$ cat config.mk
export PLATFORM = ihp-sg13g2
export DESIGN_NAME = scan_sel_gen_flat
export DESIGN_NICKNAME = d
export VERILOG_FILES = /design/src/rtl/scan_sel_gen_if.sv /design/src/rtl/scan_sel_gen.sv /design/src/flat_wrapper.sv
export SDC_FILE = /design/constraint.sdc
export NUM_CORES = 1
export LEC_CHECK = 0
export ABC_AREA = 1
export BUFFER_PORTS_ARGS = -buffer_cell sg13g2_buf_4
export CAP_MARGIN = 20
export CELL_PAD_IN_SITES_DETAIL_PLACEMENT = 1
export CELL_PAD_IN_SITES_GLOBAL_PLACEMENT = 1
export CORE_AREA = 18 18 81 84
export CTS_CLUSTER_DIAMETER = 30
export DETAILED_ROUTE_END_ITERATION = 10
export DIE_AREA = 0 0 99 102
export GPL_TIMING_DRIVEN = 0
export MAX_ROUTING_LAYER = Metal4
export PLACE_DENSITY = 0.46
export SYNTH_ARGS = -nofsm -noshare
export SYNTH_HDL_FRONTEND = slang
export SYNTH_SLANG_ARGS = --single-unit
$ cat constraint.sdc
create_clock -name clk_i -period 0.8 [get_ports clk_i]
set_input_delay 0.04 -clock clk_i [delete_from_list [all_inputs] [get_ports clk_i]]
set_output_delay 0.04 -clock clk_i [all_outputs]
set_load 0.02 [all_outputs]
$ cat src/rtl/scan_sel_gen_if.sv
// Control and select bus between a scan controller and scan_sel_gen.
// master drives the controls; slave (the generator) drives the decoder select and status.
interface scan_sel_gen_if;
  logic       start;
  logic       stop;
  logic       dir;
  logic       load;
  logic [1:0] load_val;
  logic       a;
  logic       b;
  logic       out_en;
  logic       wrap;
  logic       busy;

  modport master (
    output start, stop, dir, load, load_val,
    input  a, b, out_en, wrap, busy
  );

  modport slave (
    input  start, stop, dir, load, load_val,
    output a, b, out_en, wrap, busy
  );
endinterface

$ cat src/rtl/scan_sel_gen.sv
// 2-bit scan select generator for a 2-to-4 decoder, with prescaled dwell per code.
// Define SCAN_BLANK_EN to insert BLANK_CYC blanking cycles between codes.
module scan_sel_gen #(
  parameter int unsigned PRESCALE  = 4,
  parameter int unsigned BLANK_CYC = 1
) (
  input logic          clk_i,
  input logic          rst_ni,
  scan_sel_gen_if.slave bus
);

  localparam int unsigned     CntW    = $clog2(PRESCALE + 1);
  localparam logic [CntW-1:0] CntLast = CntW'(PRESCALE - 1);

  localparam logic [1:0] StIdle  = 2'd0;
  localparam logic [1:0] StDwell = 2'd1;
`ifdef SCAN_BLANK_EN
  localparam logic [1:0] StBlank = 2'd2;

  localparam int unsigned     BlkW    = $clog2(BLANK_CYC + 1);
  localparam logic [BlkW-1:0] BlkLast = BlkW'(BLANK_CYC - 1);

  logic [BlkW-1:0] blank_q, blank_d;
`endif

  logic [1:0]      state_q, state_d;
  logic [CntW-1:0] cnt_q, cnt_d;
  logic [1:0]      sel_q, sel_d;
  logic            wrap_q, wrap_d;
  logic            out_en_q;
  logic            busy_q;

  logic [1:0]      sel_adv;
  logic            wrap_adv;

  // dir only matters where sel_adv is consumed, i.e. on the advance cycle.
  always_comb begin
    sel_adv  = bus.dir ? (sel_q - 2'd1) : (sel_q + 2'd1);
    wrap_adv = bus.dir ? (sel_q == 2'd0) : (sel_q == 2'd3);
  end

  always_comb begin
    state_d = state_q;
    cnt_d   = cnt_q;
    sel_d   = sel_q;
    wrap_d  = 1'b0;
`ifdef SCAN_BLANK_EN
    blank_d = blank_q;
`endif
    if (bus.stop) begin
      state_d = StIdle;
    end else if (bus.load) begin
      sel_d = bus.load_val;
      if (state_q != StIdle) begin
        state_d = StDwell;
        cnt_d   = '0;
      end
    end else begin
      case (state_q)
        StIdle: begin
          if (bus.start) begin
            state_d = StDwell;
            cnt_d   = '0;
          end
        end
        StDwell: begin
          if (cnt_q == CntLast) begin
`ifdef SCAN_BLANK_EN
            state_d = StBlank;
            blank_d = '0;
`else
            sel_d   = sel_adv;
            wrap_d  = wrap_adv;
            cnt_d   = '0;
`endif
          end else begin
            cnt_d = cnt_q + 1'b1;
          end
        end
`ifdef SCAN_BLANK_EN
        StBlank: begin
          if (blank_q == BlkLast) begin
            sel_d   = sel_adv;
            wrap_d  = wrap_adv;
            state_d = StDwell;
            cnt_d   = '0;
          end else begin
            blank_d = blank_q + 1'b1;
          end
        end
`endif
        default: state_d = StIdle;
      endcase
    end
  end

  always_ff @(posedge clk_i) begin
    if (!rst_ni) begin
      state_q  <= StIdle;
      cnt_q    <= '0;
      sel_q    <= 2'd0;
      wrap_q   <= 1'b0;
      out_en_q <= 1'b0;
      busy_q   <= 1'b0;
`ifdef SCAN_BLANK_EN
      blank_q  <= '0;
`endif
    end else begin
      state_q  <= state_d;
      cnt_q    <= cnt_d;
      sel_q    <= sel_d;
      wrap_q   <= wrap_d;
      out_en_q <= (state_d == StDwell);
      busy_q   <= (state_d != StIdle);
`ifdef SCAN_BLANK_EN
      blank_q  <= blank_d;
`endif
    end
  end

  assign bus.a      = sel_q[1];
  assign bus.b      = sel_q[0];
  assign bus.out_en = out_en_q;
  assign bus.wrap   = wrap_q;
  assign bus.busy   = busy_q;

endmodule

$ cat src/flat_wrapper.sv
// flat-port wrapper written by rule: the top's interface ports become plain ports
module scan_sel_gen_flat 
#(
  parameter int unsigned PRESCALE  = 4,
  parameter int unsigned BLANK_CYC = 1
)
  (clk_i, rst_ni, bus_start, bus_stop, bus_dir, bus_load, bus_load_val, bus_a, bus_b, bus_out_en, bus_wrap, bus_busy);
  scan_sel_gen_if bus_i ();
  input logic clk_i;
  input logic rst_ni;
  input wire logic [$bits(bus_i.start)-1:0] bus_start;
  input wire logic [$bits(bus_i.stop)-1:0] bus_stop;
  input wire logic [$bits(bus_i.dir)-1:0] bus_dir;
  input wire logic [$bits(bus_i.load)-1:0] bus_load;
  input wire logic [$bits(bus_i.load_val)-1:0] bus_load_val;
  output wire logic [$bits(bus_i.a)-1:0] bus_a;
  output wire logic [$bits(bus_i.b)-1:0] bus_b;
  output wire logic [$bits(bus_i.out_en)-1:0] bus_out_en;
  output wire logic [$bits(bus_i.wrap)-1:0] bus_wrap;
  output wire logic [$bits(bus_i.busy)-1:0] bus_busy;
  assign bus_i.start = bus_start;
  assign bus_i.stop = bus_stop;
  assign bus_i.dir = bus_dir;
  assign bus_i.load = bus_load;
  assign bus_i.load_val = bus_load_val;
  assign bus_a = bus_i.a;
  assign bus_b = bus_i.b;
  assign bus_out_en = bus_i.out_en;
  assign bus_wrap = bus_i.wrap;
  assign bus_busy = bus_i.busy;
  scan_sel_gen #(.PRESCALE(PRESCALE), .BLANK_CYC(BLANK_CYC)) u_core (.clk_i(clk_i), .rst_ni(rst_ni), .bus(bus_i));
endmodule
# Word level (Yosys, flattened, before mapping)

Cells that the tools add are included.

Add/subtract/negate cells: 3
Multiply operators: 0
Divide/modulo/power cells: 0
Magnitude comparators: 0
Eq/ne operators: 6
Shift-type cells: 0
Mux-type cells: 15
Bitwise gates (word level): 4
Reduce and logical (&&, ||, !) cells: 10

Operators with widths:

| cell                                                   | number |
|---|---|
| 2-to-1 mux 2 bit                                       | 8 |
| 2-to-1 mux 3 bit                                       | 4 |
| nonzero test 2 bit                                     | 4 |
| case mux 3 bit (2 select lines)                        | 1 |
| OR reduction 5 bit                                     | 1 |
| equality test 2 x 1 -> 1 bit (second input constant)   | 2 |
| zero test 2 bit                                        | 2 |
| inverter 1 bit                                         | 4 |
| case mux 2 bit (2 select lines)                        | 1 |
| AND reduction 4 bit                                    | 1 |
| adder 3 x 1 -> 3 bit (second input constant)           | 1 |
| equality test 3 x 2 -> 1 bit (second input constant)   | 1 |
| inequality test 3 bit (second input constant)          | 1 |
| AND reduction 3 bit                                    | 1 |
| nonzero test 3 bit                                     | 1 |
| adder 2 x 1 -> 2 bit (second input constant)           | 1 |
| equality test 2 bit (second input constant)            | 1 |
| inequality test 2 x 1 -> 1 bit (second input constant) | 1 |
| subtractor 2 x 1 -> 2 bit (second input constant)      | 1 |
| 2-to-1 mux 1 bit                                       | 1 |

Bits in registers: 10
Latch bits: 0
Bits in writable memories: 0
Memory bits (read-only): 0
Input bits: 8
Output and inout bits: 5
Logic and storage cells: 44
Memories: 0

# Longest topological paths before layout

Gate-level depths: netlist of the first run.

Depth after elaboration: 5
Gate-level depth with buffers: 7
Mapped depth without buffers: 7

# Least setup slack after synthesis of the first run

OpenSTA, ideal clock, no wires.

Path kind: reg-to-reg
Start point: reg u_core.bus.out_en (netlist name)
End point: reg u_core.cnt_q[1]
Setup time: 0.122 ns
Data arrival time: 0.583 ns
Required time: 0.678 ns
Path slack: 0.096 ns
Cell stages (with the launch flop): 7
Buffers on the path: 0
Period minus slack after synthesis: 0.704 ns
Cells stage by stage: dfrbpq_1 > inv_1 > o21ai_1 > nand2_1 > nor2b_1 > nor2_1 > nor2_1

RTL lines:

| what                 | RTL line            | text |
|---|---|---|
| end signal, assigned | scan_sel_gen.sv:110 | `cnt_q <= cnt_d;` |
| end, declared        | scan_sel_gen.sv:27  | `logic [CntW-1:0] cnt_q, cnt_d;` |

# Final worst setup path of the first run

Start point: reg u_core.cnt_q[1]
End point: reg u_core.sel_q[0]

Longest elaborated chain between the ends: 3

RTL lines:

| what                                 | RTL line            | text |
|---|---|---|
| equality test 3 x 2 -> 1 bit         | scan_sel_gen.sv:67  | `if (cnt_q == CntLast) begin` |
| nonzero test 2 bit (no source line)  | --                  |  |
| AND reduction 3 bit (no source line) | --                  |  |
| end signal, assigned                 | scan_sel_gen.sv:111 | `sel_q <= sel_d;` |
| end, declared                        | scan_sel_gen.sv:28  | `logic [1:0] sel_q, sel_d;` |

Every way passes these cells.
A chain may end at the register's enable or synchronous reset.

==> summary.md, run 1 <==
| Metric | Value |
|---|---|
| Int Power | `607 uW` |
| Sequential group share of total power | `between 60% and 70%` |
| Top FF cell, synth | `dfrbpq_1` |
| Top cell type's share of synthesized area | `46.6%` |
| DRT iter0 DRCs | `7` |
| Max H-tree Level | `1` |
| TritonCTS clock tree | `done` |
| Sw power | `140 uW` |
| Metal4 GRT Util | `0%` |
| Starting Density | `between 15 and 20%` |
| Syn. warnings | `1` |
| Post-layout util | `25.5%` |
| Aggregate routed wire length | `1490 um` |
| Die height | `102 um` |
| Post-CTS Hold Buffers | `0` |
| Drt via density | `between 4 and 5` |
| Antenna violations before repair | `0` |
| Top Ports | `13` |
| Req. time, crit path | `0.83 ns` |
| First-pass GRT wire length | `2440 um` |
| Setup violations, final | `0` |
| Fin nets | `86` |
| Area leader, netlist | `dfrbpq_1` |
| Setup crit start kind | `register` |
| DRT antenna net count | `0` |
| Comb pwr share | `12.1%` |
| Synth top cells by count | `nand2_1 (10), dfrbpq_1 (7), inv_1 (7), nor2_1 (7), nand3_1 (4)` |
| Max_cap viols | `0` |
| Final cell count without fillers | `77` |
| Dpl cells | `just over 70` |
| # rows | `17` |
| Metal3 Resource Use GR | `3.27%` |
| Cell variety after synth | `19` |
| Synth top area cells | `dfrbpq_1 (47%), nand2_1 (9.9%), nor2_1 (6.9%)` |
| Hold Violations, Final | `0` |
| Wire length on Metal3 | `between 600 and 700 um` |
| Minimum clock period | `0.751 ns` |
| DRC | `0` |
| Synth Register Bits | `7` |
| Layout fillers | `315` |
| N_taps | `0` |
| Routability Congestion | `approximately 0.54` |
| Design Power | `approximately 750 uW` |
| Die ar. | `10100 sq um` |
| Total core area | `approximately 4000 sq um` |
| Crit path capture type | `register` |
| GR Layer Usage Metal2 | `~6.3%` |
| Clock Sinks | `7` |
| Metal4 routed WL | `12 um` |
| Syn Area/Cell | `around 14 sq um` |
| PD cells | `730 nW/um^2` |
| Share of power burned in the clock network | `~22%` |
| CTS Buf Count | `3` |
| GRT Overall Usage | `3.20%` |
| Final Skew | `0.00310 ns` |
| Crit share post-route | `93.9%` |
| Vias in the first global route | `422` |
| DR vias | `376` |
| HPWL Detailed | `approximately 1200 um` |
| Ratio of cells with drive above 1 in the final layout | `33.8%` |
| Status | `finished clean` |
| CP Max Fanout | `4` |
| Largest net degree at the start of global routing | `9` |
| WL Metal2 | `868 um` |
| Crit path DAT | `0.78 ns` |
| Count leader, synth | `nand2_1` |
| Synth Cell Area | `~740 sq um` |
| Initial DRT Pass Iterations | `4` |
| Area growth, synth to finish | `38.9%` |
| Rel. slew slack | `94.9%` |
| Pins Over Slew Limit | `0` |
| Syn Inst Count | `54` |
| Global route hottest layer | `Metal2` |
| Overflow after GRT | `0` |
| Worst min path class | `input port to register` |
| Sequential area share after synthesis | `46.6%` |
| FMAX | `1.33 GHz` |
| Max-fanout violation count | `0` |
| Leakage Power | `183 nW` |
| Critical setup path kind | `register to register` |
| Port Buffers | `12` |
| Worst-Skew Late Latency | `roughly 0.15 ns` |
| Clock transition at path regs | `0.05 ns` |
| Switching Fraction | `18.8%` |
| Peak VDD IR | `approximately 0.0040 V` |
| Clk buf depth | `2` |
| Diodes inserted | `0` |
| Die X-Extent | `slightly below 100 um` |
| Worst slew pin tran | `0.127 ns` |
| Root Driver | `buf_2` |
| Routed wire per std cell | `19.4 um` |
registers in the layout, summed over array words and instances, names as in the netlist:
name	cells
u_core.cnt_q	3
u_core.bus.wrap	1
u_core.sel_q	2
u_core.bus.out_en	1
layout by cell type (no fill, tap or decap), drive strengths merged:
cell type,synthesis,layout
nand2b,1,1
nor3,1,1
buf,1,17
inv,8,9
nand2,12,12
o21ai,2,2
dfrbpq,7,7
a21oi,3,3
nor2,7,7
tiehi,1,7
nor4,1,1
mux2,1,1
xnor2,1,1
nor2b,4,4
nand3,4,4
final timing paths:
| check | from | to | slack, ns | depth (start not counted) |
|---|---|---|---|---|
| worst max-delay path | u_core.cnt_q[1]$_SDFFE_PN0P_ | u_core.sel_q[0]$_SDFFE_PN0P_ | 0.05 | 7 |
| worst min-delay path | rst_ni | u_core.sel_q[1]$_SDFFE_PN0P_ | 0.05 | 3 |
| worst max register to register | u_core.cnt_q[1]$_SDFFE_PN0P_ | u_core.sel_q[0]$_SDFFE_PN0P_ | 0.05 | 7 |
| worst min register to register | u_core.cnt_q[2]$_SDFFE_PN0P_ | u_core.cnt_q[2]$_SDFFE_PN0P_ | 0.28 | 1 |
worst max-delay path: stages, from the launching register on:
cell and delay (ns):
dfrbpq_1 0.20, nand2_2 0.07, inv_2 0.03, nand3_1 0.07
buf_4 0.10, nand2_2 0.03, nand2b_1 0.07, a21oi_2 0.06
logic make-up (layout without fill, tap and decap cells):
kind of cell / Yosys count / after routing / share of synthesized area [%]
muxes: 1 / 1 / 2.46
and+or+nand+nor: 30 / 30 / 34.0
AOI/OAI and AO/OA: 5 / 5 / 6.90
xor gates and xnor gates: 1 / 1 / 1.97
other: 1 / 7 / 0.985
DFF: 7 / 7 / 46.6
buffers and inverters: 9 / 26 / 7.14
power groups by stage:
stage,Clock [mW],Combinational [mW],Sequential (mW)
after floorplan,0,0.0430,0.498
after global placement,0,0.0901,0.496
final,0.168,0.0906,0.489
after global routing,0.198,0.101,0.489
after detailed placement,0,0.0895,0.495
after CTS,0.181,0.0900,0.487
layout make-up:
class                           instances  area (sq um)  area share, %
Tie cell                                7          50.8           4.96
Multi-Input combinational cell         37           352           34.4
Clock inverter                          1          5.44          0.532
Clock buffer                            3          27.2           2.66
Sequential cell                         7           347           33.9
Inverter                                8          45.4           4.43
Timing Repair Buffer                   13           189           18.4
Buffer                                  1          7.26          0.709
per-stage QoR:
stage | hold WS [ns] | cell area [sq um] | setup TNS [ns] | setup slack, ns
floorplan | 0.100 | 780 | 0 | 0.0957
finish | 0.0530 | 1020 | 0 | 0.0485
global route | 0.0440 | 1020 | -0.0395 | -0.0199
global placement | 0.217 | 954 | 0 | 0.0340
detailed placement | 0.217 | 954 | 0 | 0.0265
CTS | 0.0500 | 987 | 0 | 0.000228
routing by layer:
metal	vias to the layer above	share of wire (%)
Metal1	210	-
Metal4	0	0.80
Metal3	4	41
Metal5	-	0
Metal2	162	58
what timing repair did:
item | CTS | global route
gates resized for setup | 0 | 5
setup endpoints to repair | 0 | 5
setup buffers | 0 | 1
(Power assumes the default switching activity.)
==> run 2, diff against run 1 <==
- BUFFER_PORTS_ARGS: -buffer_cell sg13g2_buf_4 -> -buffer_cell sg13g2_buf_2
- RECOVER_POWER: unset -> 50
==> run 2 against run 1 <==
Sequential share of layout area increased by 2.4 points. Cell count up 1.3%. Die area is the same. Clock power is essentially flat. Final area fell by 6.0%. Critical path depth stayed put. Register-to-register slack barely moved. Worst setup slack gained 0.0037 ns. Core utilization shrank 1.5 points. Largest cell class unchanged. Largest power group unchanged.
==> summary.md, run 2 (synthesis results as in run 1) <==
| Metric | Value |
|---|---|
| Status | `finished clean (unchanged)` |
| Drt via density | `4.91 (was 4.88)` |
| N_taps | `0 (unchanged)` |
| Root Driver | `buf_2 (unchanged)` |
| Max H-tree Level | `1 (unchanged)` |
| Diodes inserted | `0 (unchanged)` |
| Starting Density | `18.4% (unchanged)` |
| # rows | `17 (unchanged)` |
| Worst Hold Launch | `rst_ni (unchanged)` |
| Total core area | `4010 sq um (unchanged)` |
| GRT Overall Usage | `3.41% (was 3.20%)` |
| Area growth, synth to finish | `30.5% (was 38.9%)` |
| Commonest non-fill, non-tap cell in the layout | `buf_2 (was buf_4)` |
| Routability Congestion | `0.544 (about the same)` |
| DRT iter0 DRCs | `18 (was 7)` |
| HPWL Detailed | `1240 um (was 1250 um)` |
| Critical setup path kind | `register to register (unchanged)` |
| Setup crit start | `u_core.cnt_q[0]$_SDFFE_PN0P_ (was u_core.cnt_q[1]$_SDFFE_PN0P_)` |
| Commonest non-fill, non-tap cells in the layout | `buf_2 (12), nand2_1 (9), inv_1 (8), nor2_1 (7), tiehi (7) (was buf_4 (13), nand2_1 (9), inv_1 (8), tiehi (7), nor2_1 (6))` |
| Top Registers | `u_core.cnt_q: 3 flops, u_core.sel_q: 2 flops (unchanged)` |
| Setup violations, final | `0 (unchanged)` |
| DR vias | `383 (was 376)` |
| Overflow after GRT | `0 (unchanged)` |
| Rel. slew slack | `94.8% (was 94.9%)` |
| Dpl cells | `72 (unchanged)` |
| TritonCTS clock tree | `done (unchanged)` |
| Initial DRT Pass Iterations | `3 (was 4)` |
| Port Buffers | `12 (unchanged)` |
| PD cells | `766 nW/um^2 (was 730 nW/um^2)` |
| Clk buf depth | `2 (unchanged)` |
| Die ar. | `10100 sq um (unchanged)` |
| Hold Violations, Final | `0 (unchanged)` |
| Die X-Extent | `99 um (unchanged)` |
| Crit path DAT | `0.78 ns (about the same)` |
| RR Startpoint | `u_core.cnt_q[0]$_SDFFE_PN0P_ (was u_core.cnt_q[1]$_SDFFE_PN0P_)` |
| Peak VDD IR | `0.00313 V (was 0.00400 V)` |
| Post-CTS Hold Buffers | `0 (unchanged)` |
| CP Max Fanout | `4 (unchanged)` |
| Clock transition at path regs | `0.05 ns (about the same)` |
| Min Hold Slack | `0.0573 ns (was 0.0530 ns)` |
| Crit share post-route | `93.5% (was 93.9%)` |
| Routed wire per std cell | `19.5 um (was 19.4 um)` |
| Leakage Power | `185 nW (was 183 nW)` |
| Top Ports | `13 (unchanged)` |
| Minimum clock period | `0.748 ns (was 0.751 ns)` |
| Req. time, crit path | `0.83 ns (about the same)` |
| Antenna violations before repair | `0 (unchanged)` |
| Max-fanout violation count | `0 (unchanged)` |
| Ratio of cells with drive above 1 in the final layout | `30.8% (was 33.8%)` |
| Worst-Skew Late Latency | `0.15 ns (about the same)` |
| Vias in the first global route | `430 (was 422)` |
| Pins Over Slew Limit | `0 (unchanged)` |
| Final cell count without fillers | `78 (was 77)` |
| Aggregate routed wire length | `1520 um (was 1490 um)` |
| First-pass GRT wire length | `2520 um (was 2440 um)` |
| Largest net degree at the start of global routing | `9 (unchanged)` |
| CTS Buf Count | `3 (unchanged)` |
| Largest reg by FF count | `u_core.cnt_q (unchanged)` |
| Fin nets | `87 (was 86)` |
| Max reg flops | `3 (unchanged)` |
| Worst slew pin tran | `0.132 ns (was 0.127 ns)` |
| Worst min path class | `input port to register (unchanged)` |
| Setup crit start kind | `register (unchanged)` |
| FMAX | `1.34 GHz (was 1.33 GHz)` |
| Clock Sinks | `7 (unchanged)` |
| Crit path capture type | `register (unchanged)` |
| Final Skew | `0.00334 ns (was 0.00310 ns)` |
| Layout fillers | `322 (was 315)` |
| Max_cap viols | `0 (unchanged)` |
| DRC | `0 (unchanged)` |
| Die height | `102 um (unchanged)` |
| DRT antenna net count | `0 (unchanged)` |
| RSZ-0062 raised after global routing | `yes` |
==> run 2: worst paths after layout <==
kind,depth (start not counted),slack (ns),to
worst min-delay path,3,0.06,u_core.sel_q[1]$_SDFFE_PN0P_
worst max-delay path,7,0.05,u_core.sel_q[0]$_SDFFE_PN0P_
worst min register to register,1,0.29,u_core.cnt_q[2]$_SDFFE_PN0P_
worst max register to register,7,0.05,u_core.sel_q[0]$_SDFFE_PN0P_
==> run 2: layer usage <==
layer	vias up	global-route usage, %	wire, um
Metal1	212	-	-
Metal2	171	7.01	926
Metal3	0	3.27	596
Metal4	0	0	0
Metal5	-	-	0
==> run 2: cell type report <==
cell class,instances,area (sq um),share of cell area [%]
Multi-Input combinational cell,37,352,36.6
Sequential cell,7,348,36.2
Timing Repair Buffer,14,125,13.0
Tie cell,7,50.8,5.28
Inverter,8,45.4,4.72
Clock buffer,3,27.2,2.83
Buffer,1,7.26,0.755
Clock inverter,1,5.44,0.566
==> run 2: critical path: stages (launching register included) <==
cell and delay, ns:
dfrbpq_2 0.20, nand2_2 0.06, inv_2 0.03, nand3_1 0.07, buf_4 0.10, nand2_2 0.04, nand2b_1 0.07, a21oi_2 0.06
==> run 2: repair_timing <==
action | CTS | global route
setup endpoints to repair | 2 | 6
resized for setup | 0 | 6
setup buffers | 1 | 1
pin swaps | 0 | 1
==> run 2: report_power, final <==
| group | internal [mW] | total (mW) | switching, mW |
|---|---|---|---|
| registers | 0.483 | 0.489 | 0.00585 |
| clock network | 0.0780 | 0.169 | 0.0909 |
| logic | 0.0344 | 0.0790 | 0.0445 |
| total | 0.595 | 0.737 | 0.141 |
==> run 2: metrics by stage <==
stage	instance area, sq um	TNS, ns	util (%)	power (mW)	setup slack [ns]
detailed placement	889	0	22.2	0.573	0.0268
global placement	889	0	22.2	0.573	0.0320
floorplan	780	0	-	0.541	0.0957
finish	962	0	24.0	0.737	0.0523
global route	962	-0.0687	24.0	0.787	-0.0294
CTS	936	0	23.3	0.746	0.0149
==> run 3, diff against run 2 <==
- CAP_MARGIN: 20 -> 15
- CORE_AREA: 18 18 81 84 -> 25 25 88 91
- DIE_AREA: 0 0 99 102 -> 0 0 113 116
==> run 3 against run 2 <==
Clock power about the same. Core utilization increased by 0.18 points. Die area increased by 30%. Worst setup slack worse by 0.0023 ns. Largest cell class is now sequential cells.
==> summary.md, run 3 (synthesis results as in run 1) <==
| Metric | Value |
|---|---|
| Clock Sinks | `7 (unchanged)` |
| Pins Over Slew Limit | `0 (unchanged)` |
| Final cell count without fillers | `79 (was 78)` |
| Clk buf depth | `2 (unchanged)` |
| Fin nets | `88 (was 87)` |
| Wire length on Metal3 | `686 um (was 596 um)` |
| Minimum clock period | `0.750 ns (was 0.748 ns)` |
| Final Skew | `0.00337 ns (was 0.00334 ns)` |
| Dpl cells | `72 (unchanged)` |
| Starting Density | `18.4% (unchanged)` |
| RR Startpoint | `u_core.cnt_q[0]$_SDFFE_PN0P_ (unchanged)` |
| Die X-Extent | `113 um (was 99 um)` |
| Commonest non-fill, non-tap cell in the layout | `buf_2 (unchanged)` |
| Most used cell, CP | `nand2_2 (unchanged)` |
| Crit path DAT | `0.78 ns (about the same)` |
| Final instance area | `969 sq um (was 962 sq um)` |
| Max reg flops | `3 (unchanged)` |
| Aggregate routed wire length | `1580 um (was 1520 um)` |
| Layout fillers | `318 (was 322)` |
| Sequential group share of total power | `66.4% (was 66.3%)` |
| HPWL Detailed | `1310 um (was 1240 um)` |
| Req. time, crit path | `0.83 ns (about the same)` |
| WL Metal2 | `871 um (was 926 um)` |
| Worst slew pin tran | `0.123 ns (was 0.132 ns)` |
| Crit share post-route | `93.7% (was 93.5%)` |
| Crit path capture type | `register (unchanged)` |
| Min Hold Slack | `0.0652 ns (was 0.0573 ns)` |
| Commonest non-fill, non-tap cells in the layout | `buf_2 (13), nand2_1 (9), inv_1 (8), tiehi (7) (was buf_2 (12), nand2_1 (9), inv_1 (8), nor2_1 (7), tiehi (7))` |
| Antenna violations before repair | `0 (unchanged)` |
| Total core area | `4010 sq um (unchanged)` |
| Comb pwr share | `10.8% (was 10.7%)` |
| Clock transition at path regs | `0.05 ns (about the same)` |
| Critical setup path kind | `register to register (unchanged)` |
| Drt via density | `4.96 (was 4.91)` |
| Reg2reg setup slack | `0.05 ns (about the same)` |
| Worst Hold Launch | `rst_ni (unchanged)` |
| Max-fanout violation count | `0 (unchanged)` |
| Die height | `116 um (was 102 um)` |
| Routability Congestion | `0.597 (was 0.544)` |
| DRT iter0 DRCs | `21 (was 18)` |
| Largest net degree at the start of global routing | `9 (unchanged)` |
| TritonCTS clock tree | `done (unchanged)` |
| Overflow after GRT | `0 (unchanged)` |
| Ratio of cells with drive above 1 in the final layout | `34.2% (was 30.8%)` |
| Worst min path class | `input port to register (unchanged)` |
| Switching Fraction | `19.0% (was 19.2%)` |
| Top Registers | `u_core.cnt_q: 3 flops, u_core.sel_q: 2 flops (unchanged)` |
| CTS Buf Count | `3 (unchanged)` |
| Int Power | `597 uW (was 595 uW)` |
| First-pass GRT wire length | `2530 um (was 2520 um)` |
| Root Driver | `buf_2 (unchanged)` |
| Port Buffers | `12 (unchanged)` |
| N_taps | `0 (unchanged)` |
| Rel. slew slack | `95.1% (was 94.8%)` |
| Design Power | `737 uW (about the same)` |
| Worst-Skew Late Latency | `0.15 ns (about the same)` |
| Share of power burned in the clock network | `22.8% (was 23.0%)` |
| Slowest stage cell, crit path | `dfrbpq_2 (unchanged)` |
| RSZ-0062 raised after global routing | `yes (unchanged)` |
| Diodes inserted | `0 (unchanged)` |
| Sink of the worst hold path | `u_core.sel_q[1]$_SDFFE_PN0P_ (unchanged)` |
| # rows | `17 (unchanged)` |
| RR Endpoint | `u_core.sel_q[0]$_SDFFE_PN0P_ (unchanged)` |
| Hold Crit Depth | `3 (unchanged)` |
| DRT antenna net count | `0 (unchanged)` |
| R2R depth | `7 (unchanged)` |
| Die ar. | `13100 sq um (was 10100 sq um)` |
| Post-CTS Hold Buffers | `0 (unchanged)` |
| Leakage Power | `185 nW (about the same)` |
| Peak VDD IR | `0.00372 V (was 0.00313 V)` |
| Hold Violations, Final | `0 (unchanged)` |
| Area growth, synth to finish | `31.5% (was 30.5%)` |
| Top Ports | `13 (unchanged)` |
| DP Area | `889 sq um (unchanged)` |
| Routed wire per std cell | `20.0 um (was 19.5 um)` |
| Setup violations, final | `0 (unchanged)` |
| Setup crit start kind | `register (unchanged)` |
| Initial DRT Pass Iterations | `2 (was 3)` |
| Status | `finished clean (unchanged)` |
| CP Cell Sequence | `nand2_2, inv_2, nand3_1, buf_4, nand2_2, nand2b_1, a21oi_2 (unchanged)` |
| Metal4 routed WL | `18 um (was 0 um)` |
| PD cells | `761 nW/um^2 (was 766 nW/um^2)` |
| Post-layout util | `24.2% (was 24.0%)` |
| Sw power | `140 uW (was 141 uW)` |
| Max H-tree Level | `1 (unchanged)` |
| GRT Overall Usage | `2.55% (was 3.41%)` |
| Largest reg by FF count | `u_core.cnt_q (unchanged)` |
| Slowest Stage Delay on Critical Path | `0.20 ns (about the same)` |
| DRC | `0 (unchanged)` |
| Vias in the first global route | `443 (was 430)` |
| CP Max Fanout | `4 (unchanged)` |
| Max_cap viols | `0 (unchanged)` |
| FMAX | `1.33 GHz (was 1.34 GHz)` |
| DR vias | `392 (was 383)` |
-- run 3: power by group through the flow --
stage,clock network (mW),registers [mW],logic [mW]
after floorplan,0,0.498,0.0430
after global placement,0,0.495,0.0789
after detailed placement,0,0.495,0.0784
after CTS,0.176,0.487,0.0792
after global routing,0.193,0.490,0.0904
final,0.168,0.490,0.0793
-- run 3: worst max-delay path by stage --
| stage | cells past startpoint | startpoint | end |
|---|---|---|---|
| floorplan | 6 | u_core.bus.out_en$_SDFF_PN0_ | u_core.cnt_q[1]$_SDFFE_PN0P_ |
| global placement | 6 | u_core.cnt_q[0]$_SDFFE_PN0P_ | u_core.sel_q[0]$_SDFFE_PN0P_ |
| detailed placement | 6 | u_core.cnt_q[0]$_SDFFE_PN0P_ | u_core.sel_q[0]$_SDFFE_PN0P_ |
| CTS | 7 | u_core.cnt_q[0]$_SDFFE_PN0P_ | u_core.sel_q[0]$_SDFFE_PN0P_ |
| global route | 7 | u_core.cnt_q[0]$_SDFFE_PN0P_ | u_core.sel_q[0]$_SDFFE_PN0P_ |
| finish | 7 | u_core.cnt_q[0]$_SDFFE_PN0P_ | u_core.sel_q[0]$_SDFFE_PN0P_ |
-- run 3: metal layers --
metal   GRT usage, %  vias up  share of wire [%]
Metal1             -      215                  -
Metal2          4.71      173                 55
Metal3          2.86        4                 44
Metal4             0        0                1.1
Metal5             -        -                  0
-- run 3: critical path: cells and delay by family, from the launching register on --
family / cells / cell delay, ns
flops: 1 / 0.20
simple gates: 4 / 0.23
compound gates: 1 / 0.07
buf+inv: 2 / 0.13
-- run 3: layout make-up --
class                           count  area (sq um)  area share (%)
Tie cell                            7          50.8            5.24
Inverter                            8          45.4            4.68
Buffer                              1          7.26           0.749
Timing Repair Buffer               15           134            13.9
Clock buffer                        3          27.2            2.81
Multi-Input combinational cell     37           348            36.0
Sequential cell                     7           350            36.1
Clock inverter                      1          5.44           0.562
-- run 3: repair_timing --
| item | CTS | global route |
|---|---|---|
| endpoints found under the hold margin | 0 | 0 |
| setup endpoints to repair | 1 | 4 |
| setup buffers | 1 | 2 |
| gates resized for setup | 0 | 8 |
-- run 3: per-stage QoR --
stage                     setup slack (ns)  setup TNS (ns)
after floorplan                     0.0957               0
after global placement              0.0279               0
final                               0.0500               0
after CTS                           0.0278               0
after detailed placement            0.0230               0
after global routing               -0.0156         -0.0271
